## src/rtl/fetch_stage.sv

```systemverilog
// Instruction fetch stage: PC register with redirect/stall control, IF/ID pipeline
// register, misaligned-redirect capture and fetch/flush performance counters.

package fetch_stage_pkg;

  localparam int unsigned XLEN = 32;

  typedef struct packed {
    logic [XLEN-1:0] pc;
    logic [XLEN-1:0] pc4;
    logic [XLEN-1:0] instr;
    logic            valid;
  } ifid_t;

endpackage

module fetch_stage
  import fetch_stage_pkg::*;
#(
  parameter logic [31:0] RESET_PC  = 32'h0000_0000,
  parameter logic [31:0] NOP_INSTR = 32'h0000_0013
) (
  input  logic        i_clk,
  input  logic        i_rst_n,
  input  logic        i_stallF,
  input  logic        i_stallD,
  input  logic        i_flushD,
  input  logic        i_br_sel,
  input  logic [31:0] i_br_target,
  input  logic [31:0] i_imem_rdata,
  output logic [31:0] o_imem_addr,
  output logic [31:0] o_pcD,
  output logic [31:0] o_pc4D,
  output logic [31:0] o_instrD,
  output logic        o_validD,
  output logic        o_misalign,
  output logic [31:0] o_bad_addr,
  output logic [31:0] o_fetch_cnt,
  output logic [31:0] o_flush_cnt
);

  localparam ifid_t IFID_BUBBLE = '{pc: '0, pc4: '0, instr: NOP_INSTR, valid: 1'b0};

  logic [XLEN-1:0] pc_q, pc_d;
  ifid_t           ifid_q, ifid_d;
  logic [XLEN-1:0] fetch_cnt_q, fetch_cnt_d;
  logic [XLEN-1:0] flush_cnt_q, flush_cnt_d;
  logic            misalign_q, misalign_d;
  logic [XLEN-1:0] bad_addr_q, bad_addr_d;

  logic [XLEN-1:0] pc_plus4;
  logic            capture;

  assign pc_plus4 = pc_q + XLEN'(4);
  assign capture  = !i_flushD && !i_stallD;

  // Next-state: redirect beats stall for the PC; flush beats stall for IF/ID.
  always_comb begin
    pc_d        = pc_q;
    ifid_d      = ifid_q;
    fetch_cnt_d = fetch_cnt_q;
    flush_cnt_d = flush_cnt_q;
    misalign_d  = misalign_q;
    bad_addr_d  = bad_addr_q;

    if (i_br_sel) begin
      pc_d = {i_br_target[31:1], 1'b0};
    end else if (!i_stallF) begin
      pc_d = pc_plus4;
    end

    if (i_flushD) begin
      ifid_d      = IFID_BUBBLE;
      flush_cnt_d = flush_cnt_q + XLEN'(1);
    end else if (capture) begin
      ifid_d.pc    = pc_q;
      ifid_d.pc4   = pc_plus4;
      ifid_d.instr = i_imem_rdata;
      ifid_d.valid = 1'b1;
      fetch_cnt_d  = fetch_cnt_q + XLEN'(1);
    end

    // Only the first misaligned target is kept for diagnosis.
    if (i_br_sel && i_br_target[1] && !misalign_q) begin
      misalign_d = 1'b1;
      bad_addr_d = i_br_target;
    end
  end

  always_ff @(posedge i_clk) begin
    if (!i_rst_n) begin
      pc_q        <= RESET_PC;
      ifid_q      <= IFID_BUBBLE;
      fetch_cnt_q <= '0;
      flush_cnt_q <= '0;
      misalign_q  <= 1'b0;
      bad_addr_q  <= '0;
    end else begin
      pc_q        <= pc_d;
      ifid_q      <= ifid_d;
      fetch_cnt_q <= fetch_cnt_d;
      flush_cnt_q <= flush_cnt_d;
      misalign_q  <= misalign_d;
      bad_addr_q  <= bad_addr_d;
    end
  end

  assign o_imem_addr = pc_q;
  assign o_pcD       = ifid_q.pc;
  assign o_pc4D      = ifid_q.pc4;
  assign o_instrD    = ifid_q.instr;
  assign o_validD    = ifid_q.valid;
  assign o_misalign  = misalign_q;
  assign o_bad_addr  = bad_addr_q;
  assign o_fetch_cnt = fetch_cnt_q;
  assign o_flush_cnt = flush_cnt_q;

endmodule

```

## config.mk

```make
export PLATFORM = ihp-sg13g2
export DESIGN_NAME = fetch_stage
export DESIGN_NICKNAME = d
export VERILOG_FILES = /design/src/rtl/fetch_stage.sv
export SDC_FILE = /design/constraint.sdc
export NUM_CORES = 1
export LEC_CHECK = 0
export BUFFER_PORTS_ARGS = -buffer_cell sg13g2_buf_2
export CAP_MARGIN = 10
export CELL_PAD_IN_SITES_DETAIL_PLACEMENT = 1
export CELL_PAD_IN_SITES_GLOBAL_PLACEMENT = 2
export CORE_ASPECT_RATIO = 0.7
export CORE_MARGIN = 20
export CORE_UTILIZATION = 38
export DETAILED_ROUTE_END_ITERATION = 8
export PLACE_DENSITY = 0.95
export SYNTH_ARGS = -nofsm -noshare
export SYNTH_HDL_FRONTEND = slang
export SYNTH_SLANG_ARGS = --single-unit
```

## constraint.sdc

```tcl
create_clock -name i_clk -period 3.3 [get_ports i_clk]
set_input_delay 0.495 -clock i_clk [delete_from_list [all_inputs] [get_ports i_clk]]
set_output_delay 0.495 -clock i_clk [all_outputs]
set_load 0.005 [all_outputs]
```

==> flow_metrics.env, run 1 <==
export IMPL_ys_seq_elements=222
export IMPL_cts_max_path_buffers=3
export IMPL_avgSynthCellArea_sq_um=16.9
export IMPL_status="finished clean"
export IMPL_grt_ovfl_total=0
export IMPL_drc=0
export IMPL_wl_per_cell_microns=30.4
export IMPL_cts_sinks=222
export IMPL_postRouteAntennaNets=0
export IMPL_wl_metal2_mm=26.7
export IMPL_cp_slowest_cell="nand4_1"
export IMPL_max_freq_ghz=0.532
export IMPL_cts_resized=0
export IMPL_setup_viol=0
export IMPL_critPathKind="reg -> reg"
export IMPL_antenna_found_initial=0
export IMPL_p_leak_nw=1540
export IMPL_hp_class="reg -> reg"
export IMPL_setup_tns_ps=0
export IMPL_start_util=0.391
export IMPL_ys_warn_count=1
export IMPL_num_rows=49
export IMPL_layout_commonest_cell="buf_2"
export IMPL_mostFrequentLayoutCells="292 x buf_2, 222 x dfrbpq_1, 222 x tiehi, 203 x nand2_1, 161 x a21oi_1"
export IMPL_cpPeakStageDelay_ps=390
export IMPL_route_metal3_wl_mm=23.9
export IMPL_ys_types=30
export IMPL_slew_viol_final=0
export IMPL_place_congestion=0.579
export IMPL_nWellTaps=0
export IMPL_post_cts_setup_buffers=0
export IMPL_dp_hpwl_mm=42.0
export IMPL_utilization=0.497
export IMPL_drt_initial_drc_count=413
export IMPL_wl_mm=51.4
export IMPL_dieArea_sq_mm=0.0717
export IMPL_grt_max_degree=9
export IMPL_ir_worst_vdd_v=0.00371
export IMPL_worst_path_max_fanout=8
export IMPL_cts_htree_levels=2
export IMPL_maxSlewHeadroom=0.818
export IMPL_clockRootBuffer="buf_8"
export IMPL_fp_dieW_microns=312
export IMPL_path_buf_inv=2
export IMPL_end_kind="flop"
export IMPL_die_y_microns=230
export IMPL_path_cells="buf_1 > and4_1 > nand4_1 > buf_1 > nor4_1 > xnor2_1 > a21oi_1"
export IMPL_path_delay_family="simple AND/OR/NAND/NOR gates"
export IMPL_rsz0062_at_grt="false"
export IMPL_period_share=0.570
export IMPL_wl_metal4_microns=787
export IMPL_cts_tree="done"
export IMPL_period_needed_ps=1880
export IMPL_multiInputGateArea_sq_mm=0.00757
export IMPL_worstPathRequired_ps=3480
export IMPL_io_buffers=292
export IMPL_antenna_cells=0
export IMPL_firstDrtPassIters=4
export IMPL_grt_first_pass_wirelength_mm=76.0
export IMPL_insertion_delay_ps=310
export IMPL_syn_inst=1163
export IMPL_vias=9300
export IMPL_synth_top_area_share=0.554
export IMPL_p_per_area_mw_per_mm2=250
export IMPL_seq_area_sq_mm=0.0109
export IMPL_clk_pin_slew_ps=30
export IMPL_finalNetCount=1762
export IMPL_cts_made_buffers=33
export IMPL_clock_skew_ps=8.97
export IMPL_yosys_area_top_type="dfrbpq_1"
export IMPL_layout_area_overhead_vs_synth_pct=27.2
export IMPL_viasPerCell=5.50
export IMPL_ys_flop_type="dfrbpq_1"
export IMPL_ys_top_cells_by_area="dfrbpq_1 55%, nand2_1 7.5%, a21oi_1 7.4%"
export IMPL_grt_pass1_vias=10200
export IMPL_critPathMostFrequentCell="buf_1"
export IMPL_coreArea_sq_mm=0.0502
export IMPL_crit_arrival_ps=2060
export IMPL_syn_area_sq_mm=0.0196
export IMPL_ctsHoldBuffers=0
export IMPL_worst_pin_slew_ps=456
export IMPL_num_fill_cells=3461
export IMPL_finalHoldViolCount=0
export IMPL_crit_path_start_kind="flop"
export IMPL_track_usage=0.0914
export IMPL_drive_gt1_frac=0.196
export IMPL_ios=296
export IMPL_seq_area_frac_synth=0.554
export IMPL_drv_cap=0
export IMPL_power_mw=6.24
export IMPL_drv_fanout=0
## area by class of cell
| type | count | share of cell area |
|---|---|---|
| clock buffers | 33 | 0.0556 |
| clock inverters | 1 | 0.000291 |
| multi-input cells | 797 | 0.303 |
| repair buffers | 391 | 0.135 |
| tie cells | 225 | 0.0654 |
| flip-flops and latches | 222 | 0.436 |
| inverters | 22 | 0.00480 |
## worst min-delay path, stage by stage (launching register included)
cell,delay (ps)
dfrbpq_1,170
nand2_1,30
a21oi_1,50
## cell usage after synthesis, types with 22 or more instances
library cell and instances:
dfrbpq_1 222, nand2_1 203, a21oi_1 161, o21ai_1 92
buf_1 86, nor2_1 81, xor2_1 60, xnor2_1 51
nand4_1 34, nand3_1 31, buf_2 25, inv_1 22
## power by group
part	switching [mW]	total [mW]	internal [mW]
registers	0.0547	3.79	3.73
logic	0.213	0.334	0.121
clock network	0.782	2.12	1.34
## final timing paths
| check | slack [ps] | from | end | cells past startpoint |
|---|---|---|---|---|
| min reg2reg | 290 | o_pcD[4] | o_pcD[4] | 2 |
| max | 1420 | o_imem_addr[2] | o_imem_addr[26] | 7 |
| max reg2reg | 1420 | o_imem_addr[2] | o_imem_addr[26] | 7 |
| min | 290 | o_pcD[4] | o_pcD[4] | 2 |
## flip-flops by register name, summed over array words and instances, names as in the netlist
signal       cells
o_bad_addr      32
o_fetch_cnt     32
o_flush_cnt     32
o_instrD        32
o_imem_addr     31
o_pc4D          31
o_pcD           30
o_misalign       1
o_validD         1
## per-layer routing
layer	GRT usage	vias to the layer above	part of all wire
Metal3	0.154	111	0.47
Metal5	0	-	0
Metal1	-	4889	-
Metal4	0.00195	0	0.015
Metal2	0.217	4300	0.52
## cell families after synthesis
group           count (synthesis)  synth area share
simple gates                  431             0.185
compound gates                255             0.118
flops                         222             0.554
buf+inv                       142            0.0595
xor+xnor                      111            0.0821
other cells                     2          0.000740
## per-stage QoR
step	worst slack, ps	std cells	hold slack (ps)	cell area, sq um
detailed placement	1230	1657	286	23600
CTS	1420	1691	293	25000
global route	1230	1691	307	25000
floorplan	1760	1386	278	21200
finish	1420	1691	289	25000
global placement	1320	1657	281	23600
(Power assumes the default switching activity.)
==> inputs of run 2 (changes only) <==
CORE_UTILIZATION = 35   (was 38)
PLACE_DENSITY = 0.92   (was 0.95)
clock period = 1.76 ns   (was 3.3 ns; I/O delays follow)
==> run 2 against run 1 <==
Clock skew shrank 2.4 ps. Largest power group unchanged. Flip-flop and latch count is the same. Global-route usage shrank 0.47 points. Total power grew 92%.
==> flow_metrics.env, run 2 (synthesis gave the netlist of run 1 again) <==
export IMPL_status="finished clean"
export IMPL_end_kind="flop"
export IMPL_worst_pin_slew_ps=423
export IMPL_hp_class="in -> reg"
export IMPL_antenna_found_initial=0
export IMPL_dieArea_sq_mm=0.0769
export IMPL_layout_commonest_cell="buf_2"
export IMPL_fin_cells=1725
export IMPL_wl_mm=52.5
export IMPL_cp_slowest_cell="nand4_1"
export IMPL_num_rows=51
export IMPL_critPathKind="reg -> reg"
export IMPL_power_mw=12.0
export IMPL_grt_first_pass_wirelength_mm=77.0
export IMPL_postRouteAntennaNets=0
export IMPL_place_congestion=0.567
export IMPL_nWellTaps=0
export IMPL_grt_ovfl_total=0
export IMPL_placed_cells=1691
export IMPL_grt_max_degree=9
export IMPL_period_share=0.909
export IMPL_drive_gt1_frac=0.197
export IMPL_path_delay_family="simple AND/OR/NAND/NOR gates"
export IMPL_slew_viol_final=0
export IMPL_clockRootBuffer="buf_16"
export IMPL_clock_skew_ps=6.57
export IMPL_insertion_delay_ps=250
export IMPL_drv_cap=0
export IMPL_mostFrequentLayoutCells="295 x buf_2, 222 x dfrbpq_1, 222 x tiehi, 203 x nand2_1, 161 x a21oi_1"
export IMPL_ir_worst_vdd_v=0.00943
export IMPL_setup_tns_ps=0
export IMPL_post_cts_setup_buffers=0
export IMPL_ctsHoldBuffers=0
export IMPL_layout_area_overhead_vs_synth_pct=29.3
export IMPL_setup_viol=0
export IMPL_cts_max_path_buffers=3
export IMPL_coreArea_sq_mm=0.0545
export IMPL_path_buf_inv=1
export IMPL_crit_path_start_kind="flop"
export IMPL_fp_dieW_microns=323
export IMPL_max_freq_ghz=0.625
export IMPL_cts_resized=0
export IMPL_grt_pass1_vias=10200
export IMPL_track_usage=0.0867
export IMPL_die_y_microns=238
export IMPL_drt_initial_drc_count=427
export IMPL_crit_arrival_ps=1730
export IMPL_cts_made_buffers=33
export IMPL_finalNetCount=1796
export IMPL_p_leak_nw=1790
export IMPL_cts_sinks=222
export IMPL_p_per_area_mw_per_mm2=472
export IMPL_worst_path_max_fanout=7
export IMPL_finalHoldViolCount=0
export IMPL_clk_pin_slew_ps=30
export IMPL_drv_fanout=0
export IMPL_wl_per_cell_microns=30.4
export IMPL_num_fill_cells=3786
export IMPL_rsz0062_at_grt="false"
export IMPL_antenna_cells=0
export IMPL_firstDrtPassIters=4
export IMPL_cts_htree_levels=2
export IMPL_viasPerCell=5.45
export IMPL_period_needed_ps=1600
export IMPL_start_util=0.360
export IMPL_path_cells="and4_1 > nand4_1 > buf_1 > nor4_1 > xnor2_1 > a21oi_1"
export IMPL_drc=0
export IMPL_cpPeakStageDelay_ps=320
export IMPL_ios=296
export IMPL_maxSlewHeadroom=0.831
export IMPL_io_buffers=292
export IMPL_worstPathRequired_ps=1880
export IMPL_cts_tree="done"
export IMPL_vias=9402
export IMPL_dp_hpwl_mm=43.1
==> run 2: changes by cell type in the layout (fill, tap and decap cells not counted) <==
cell    previous run  this run
buf_2            292       295
buf_16            28        33
buf_4              0         1
buf_1             99       126
buf_8              5         3
==> run 2: metal layers <==
| metal | routed length, microns | global-route usage | share of wire | up-vias |
|---|---|---|---|---|
| Metal5 | 5 | 0 | 0.000095 | - |
| Metal4 | 613 | 0.000274 | 0.012 | 2 |
| Metal3 | 24900 | 0.149 | 0.47 | 73 |
| Metal2 | 27000 | 0.201 | 0.51 | 4366 |
| Metal1 | - | - | - | 4961 |
==> run 2: worst min-delay path, stage by stage <==
cell     delay [ps]
buf_2            60
nand2_1          30
a21oi_1          50
==> run 2: final cells by class <==
type / count / area [sq um] / area share
Multi-Input combinational cell: 797 / 7570 / 0.298
Tie cell: 225 / 1630 / 0.0644
Sequential cell: 222 / 10900 / 0.429
Inverter: 22 / 120 / 0.00472
Clock buffer: 33 / 1500 / 0.0590
Clock inverter: 1 / 7.26 / 0.000286
Timing Repair Buffer: 425 / 3680 / 0.145
==> run 2: path summary, 6_finish.rpt <==
kind         slack, ps              end             from  cells after the start
max reg2reg        160  o_imem_addr[28]  o_imem_addr[10]                      6
min reg2reg        290         o_pcD[7]         o_pcD[7]                      2
max                160  o_imem_addr[28]  o_imem_addr[10]                      6
min                190      o_instrD[6]  i_imem_rdata[6]                      3
==> run 2: metrics by stage <==
step | cell area [sq um] | hold WS [ps] | worst slack [ps] | utilization
2_1_floorplan | 21200 | 278 | 432 | -
3_3_place_gp | 23900 | 279 | 185 | 0.438
3_5_place_dp | 23900 | 284 | 164 | 0.438
4_1_cts | 25400 | 150 | 148 | 0.466
5_1_grt | 25400 | 151 | 5.45 | 0.466
6_report | 25400 | 188 | 160 | 0.466
==> run 2: where the power goes <==
part	switching (mW)	total (mW)	internal, mW
logic	0.418	0.659	0.241
clock network	1.50	4.23	2.73
registers	0.0963	7.10	7.01
total	2.01	12.0	9.98
==> inputs of run 3 (changes only) <==
MAX_ROUTING_LAYER = Metal4   (was default)
==> run 3 against run 2 <==
Setup slack got worse by 6.5 ps. Largest power group unchanged. Critical endpoint unchanged. Register-to-register slack barely moved. Critical path depth did not move. Maximum frequency fell by 0.40%. Clock power barely moved.
==> flow_metrics.env, run 3 (synthesis gave the netlist of run 1 again) <==
export IMPL_status="finished clean"
export IMPL_worst_path_max_fanout=7
export IMPL_clk_pin_slew_ps=30
export IMPL_place_congestion=0.711
export IMPL_setup_tns_ps=0
export IMPL_crit_arrival_ps=1730
export IMPL_coreArea_sq_mm=0.0545
export IMPL_critPathKind="reg -> reg"
export IMPL_wl_per_cell_microns=30.4
export IMPL_setup_viol=0
export IMPL_cts_made_buffers=33
export IMPL_num_rows=51
export IMPL_drive_gt1_frac=0.197
export IMPL_cp_slowest_cell="nand4_1"
export IMPL_hold_ws_ps=188
export IMPL_end_kind="flop"
export IMPL_clockRootBuffer="buf_16"
export IMPL_crit_path_start_kind="flop"
export IMPL_wl_mm=52.4
export IMPL_ir_worst_vdd_v=0.00946
export IMPL_fin_area_sq_mm=0.0254
export IMPL_grt_first_pass_wirelength_mm=77.1
export IMPL_mostFrequentLayoutCells="295 x buf_2, 222 x dfrbpq_1, 222 x tiehi, 203 x nand2_1, 161 x a21oi_1"
export IMPL_viasPerCell=5.48
export IMPL_start_util=0.360
export IMPL_grt_ovfl_total=0
export IMPL_track_usage=0.119
export IMPL_p_per_area_mw_per_mm2=472
export IMPL_dieArea_sq_mm=0.0769
export IMPL_fp_dieW_microns=323
export IMPL_ios=296
export IMPL_drc=0
export IMPL_path_cells="and4_1 > nand4_1 > buf_1 > nor4_1 > xnor2_1 > a21oi_1"
export IMPL_period_share=0.913
export IMPL_path_buf_inv=1
export IMPL_finalHoldViolCount=0
export IMPL_io_buffers=292
export IMPL_antenna_cells=0
export IMPL_route_metal3_wl_mm=24.8
export IMPL_utilization=0.466
export IMPL_layout_commonest_cell="buf_2"
export IMPL_cts_resized=0
export IMPL_grt_pass1_vias=10300
export IMPL_cts_htree_levels=2
export IMPL_cts_max_path_buffers=3
export IMPL_cpPeakStageDelay_ps=330
export IMPL_antenna_found_initial=0
export IMPL_post_place_ws_ps=164
export IMPL_wl_metal2_mm=26.9
export IMPL_cts_sinks=222
export IMPL_grt_max_degree=9
export IMPL_insertion_delay_ps=260
export IMPL_path_delay_family="simple AND/OR/NAND/NOR gates"
export IMPL_dpl_cell_area_sq_mm=0.0239
export IMPL_worstPathRequired_ps=1890
export IMPL_worst_pin_slew_ps=417
export IMPL_drv_cap=0
export IMPL_wl_metal4_microns=714
export IMPL_rsz0062_at_grt="false"
export IMPL_layout_area_overhead_vs_synth_pct=29.3
export IMPL_firstDrtPassIters=4
export IMPL_cts_tree="done"
export IMPL_slew_viol_final=0
export IMPL_period_needed_ps=1610
export IMPL_vias=9455
export IMPL_power_mw=12.0
export IMPL_maxSlewHeadroom=0.834
export IMPL_placed_cells=1691
export IMPL_finalNetCount=1796
export IMPL_postRouteAntennaNets=0
export IMPL_dp_hpwl_mm=43.1
export IMPL_ctsHoldBuffers=0
export IMPL_max_freq_ghz=0.622
export IMPL_fin_cells=1725
export IMPL_post_cts_setup_buffers=0
export IMPL_clock_skew_ps=6.19
export IMPL_hp_class="in -> reg"
export IMPL_p_leak_nw=1790
export IMPL_fin_ws_ps=153
export IMPL_drt_initial_drc_count=418
export IMPL_die_y_microns=238
export IMPL_num_fill_cells=3786
export IMPL_nWellTaps=0
export IMPL_drv_fanout=0
-- run 3: cell counts in the layout (fill, tap and decap cells not counted) --
Identical to the previous run, type by type.
-- run 3: final timing paths --
check | startpoint | end | slack, ps | depth (start not counted)
setup / recovery | o_imem_addr[10] | o_imem_addr[28] | 150 | 6
hold / removal | i_imem_rdata[6] | o_instrD[6] | 190 | 3
setup reg to reg | o_imem_addr[10] | o_imem_addr[28] | 150 | 6
hold reg to reg | o_pcD[7] | o_pcD[7] | 290 | 2
-- run 3: where the power goes --
group | switching (mW) | internal, mW
combinational | 0.416 | 0.241
clock | 1.50 | 2.73
sequential | 0.0961 | 7.01
-- run 3: worst reg2reg max path, stage delays in order (launching register included) --
cell      delay [ps]
dfrbpq_1         280
and4_1           250
nand4_1          330
buf_1            200
nor4_1           190
xnor2_1          140
a21oi_1           90
-- run 3: routing by layer --
| metal | vias up | part of all wire | global-route usage |
|---|---|---|---|
| Metal5 | - | 0 | - |
| Metal4 | 0 | 0.014 | 0.000274 |
| Metal3 | 98 | 0.47 | 0.150 |
| Metal2 | 4382 | 0.51 | 0.201 |
| Metal1 | 4975 | - | - |
-- run 3: area by class of cell --
type / count / area (sq um) / area share
clock inverter: 1 / 7.26 / 0.000286
multi-input combinational: 797 / 7570 / 0.298
clock buffer: 33 / 1500 / 0.0590
inverter: 22 / 120 / 0.00472
tie: 225 / 1630 / 0.0644
timing repair buffer: 425 / 3680 / 0.145
sequential: 222 / 10900 / 0.429
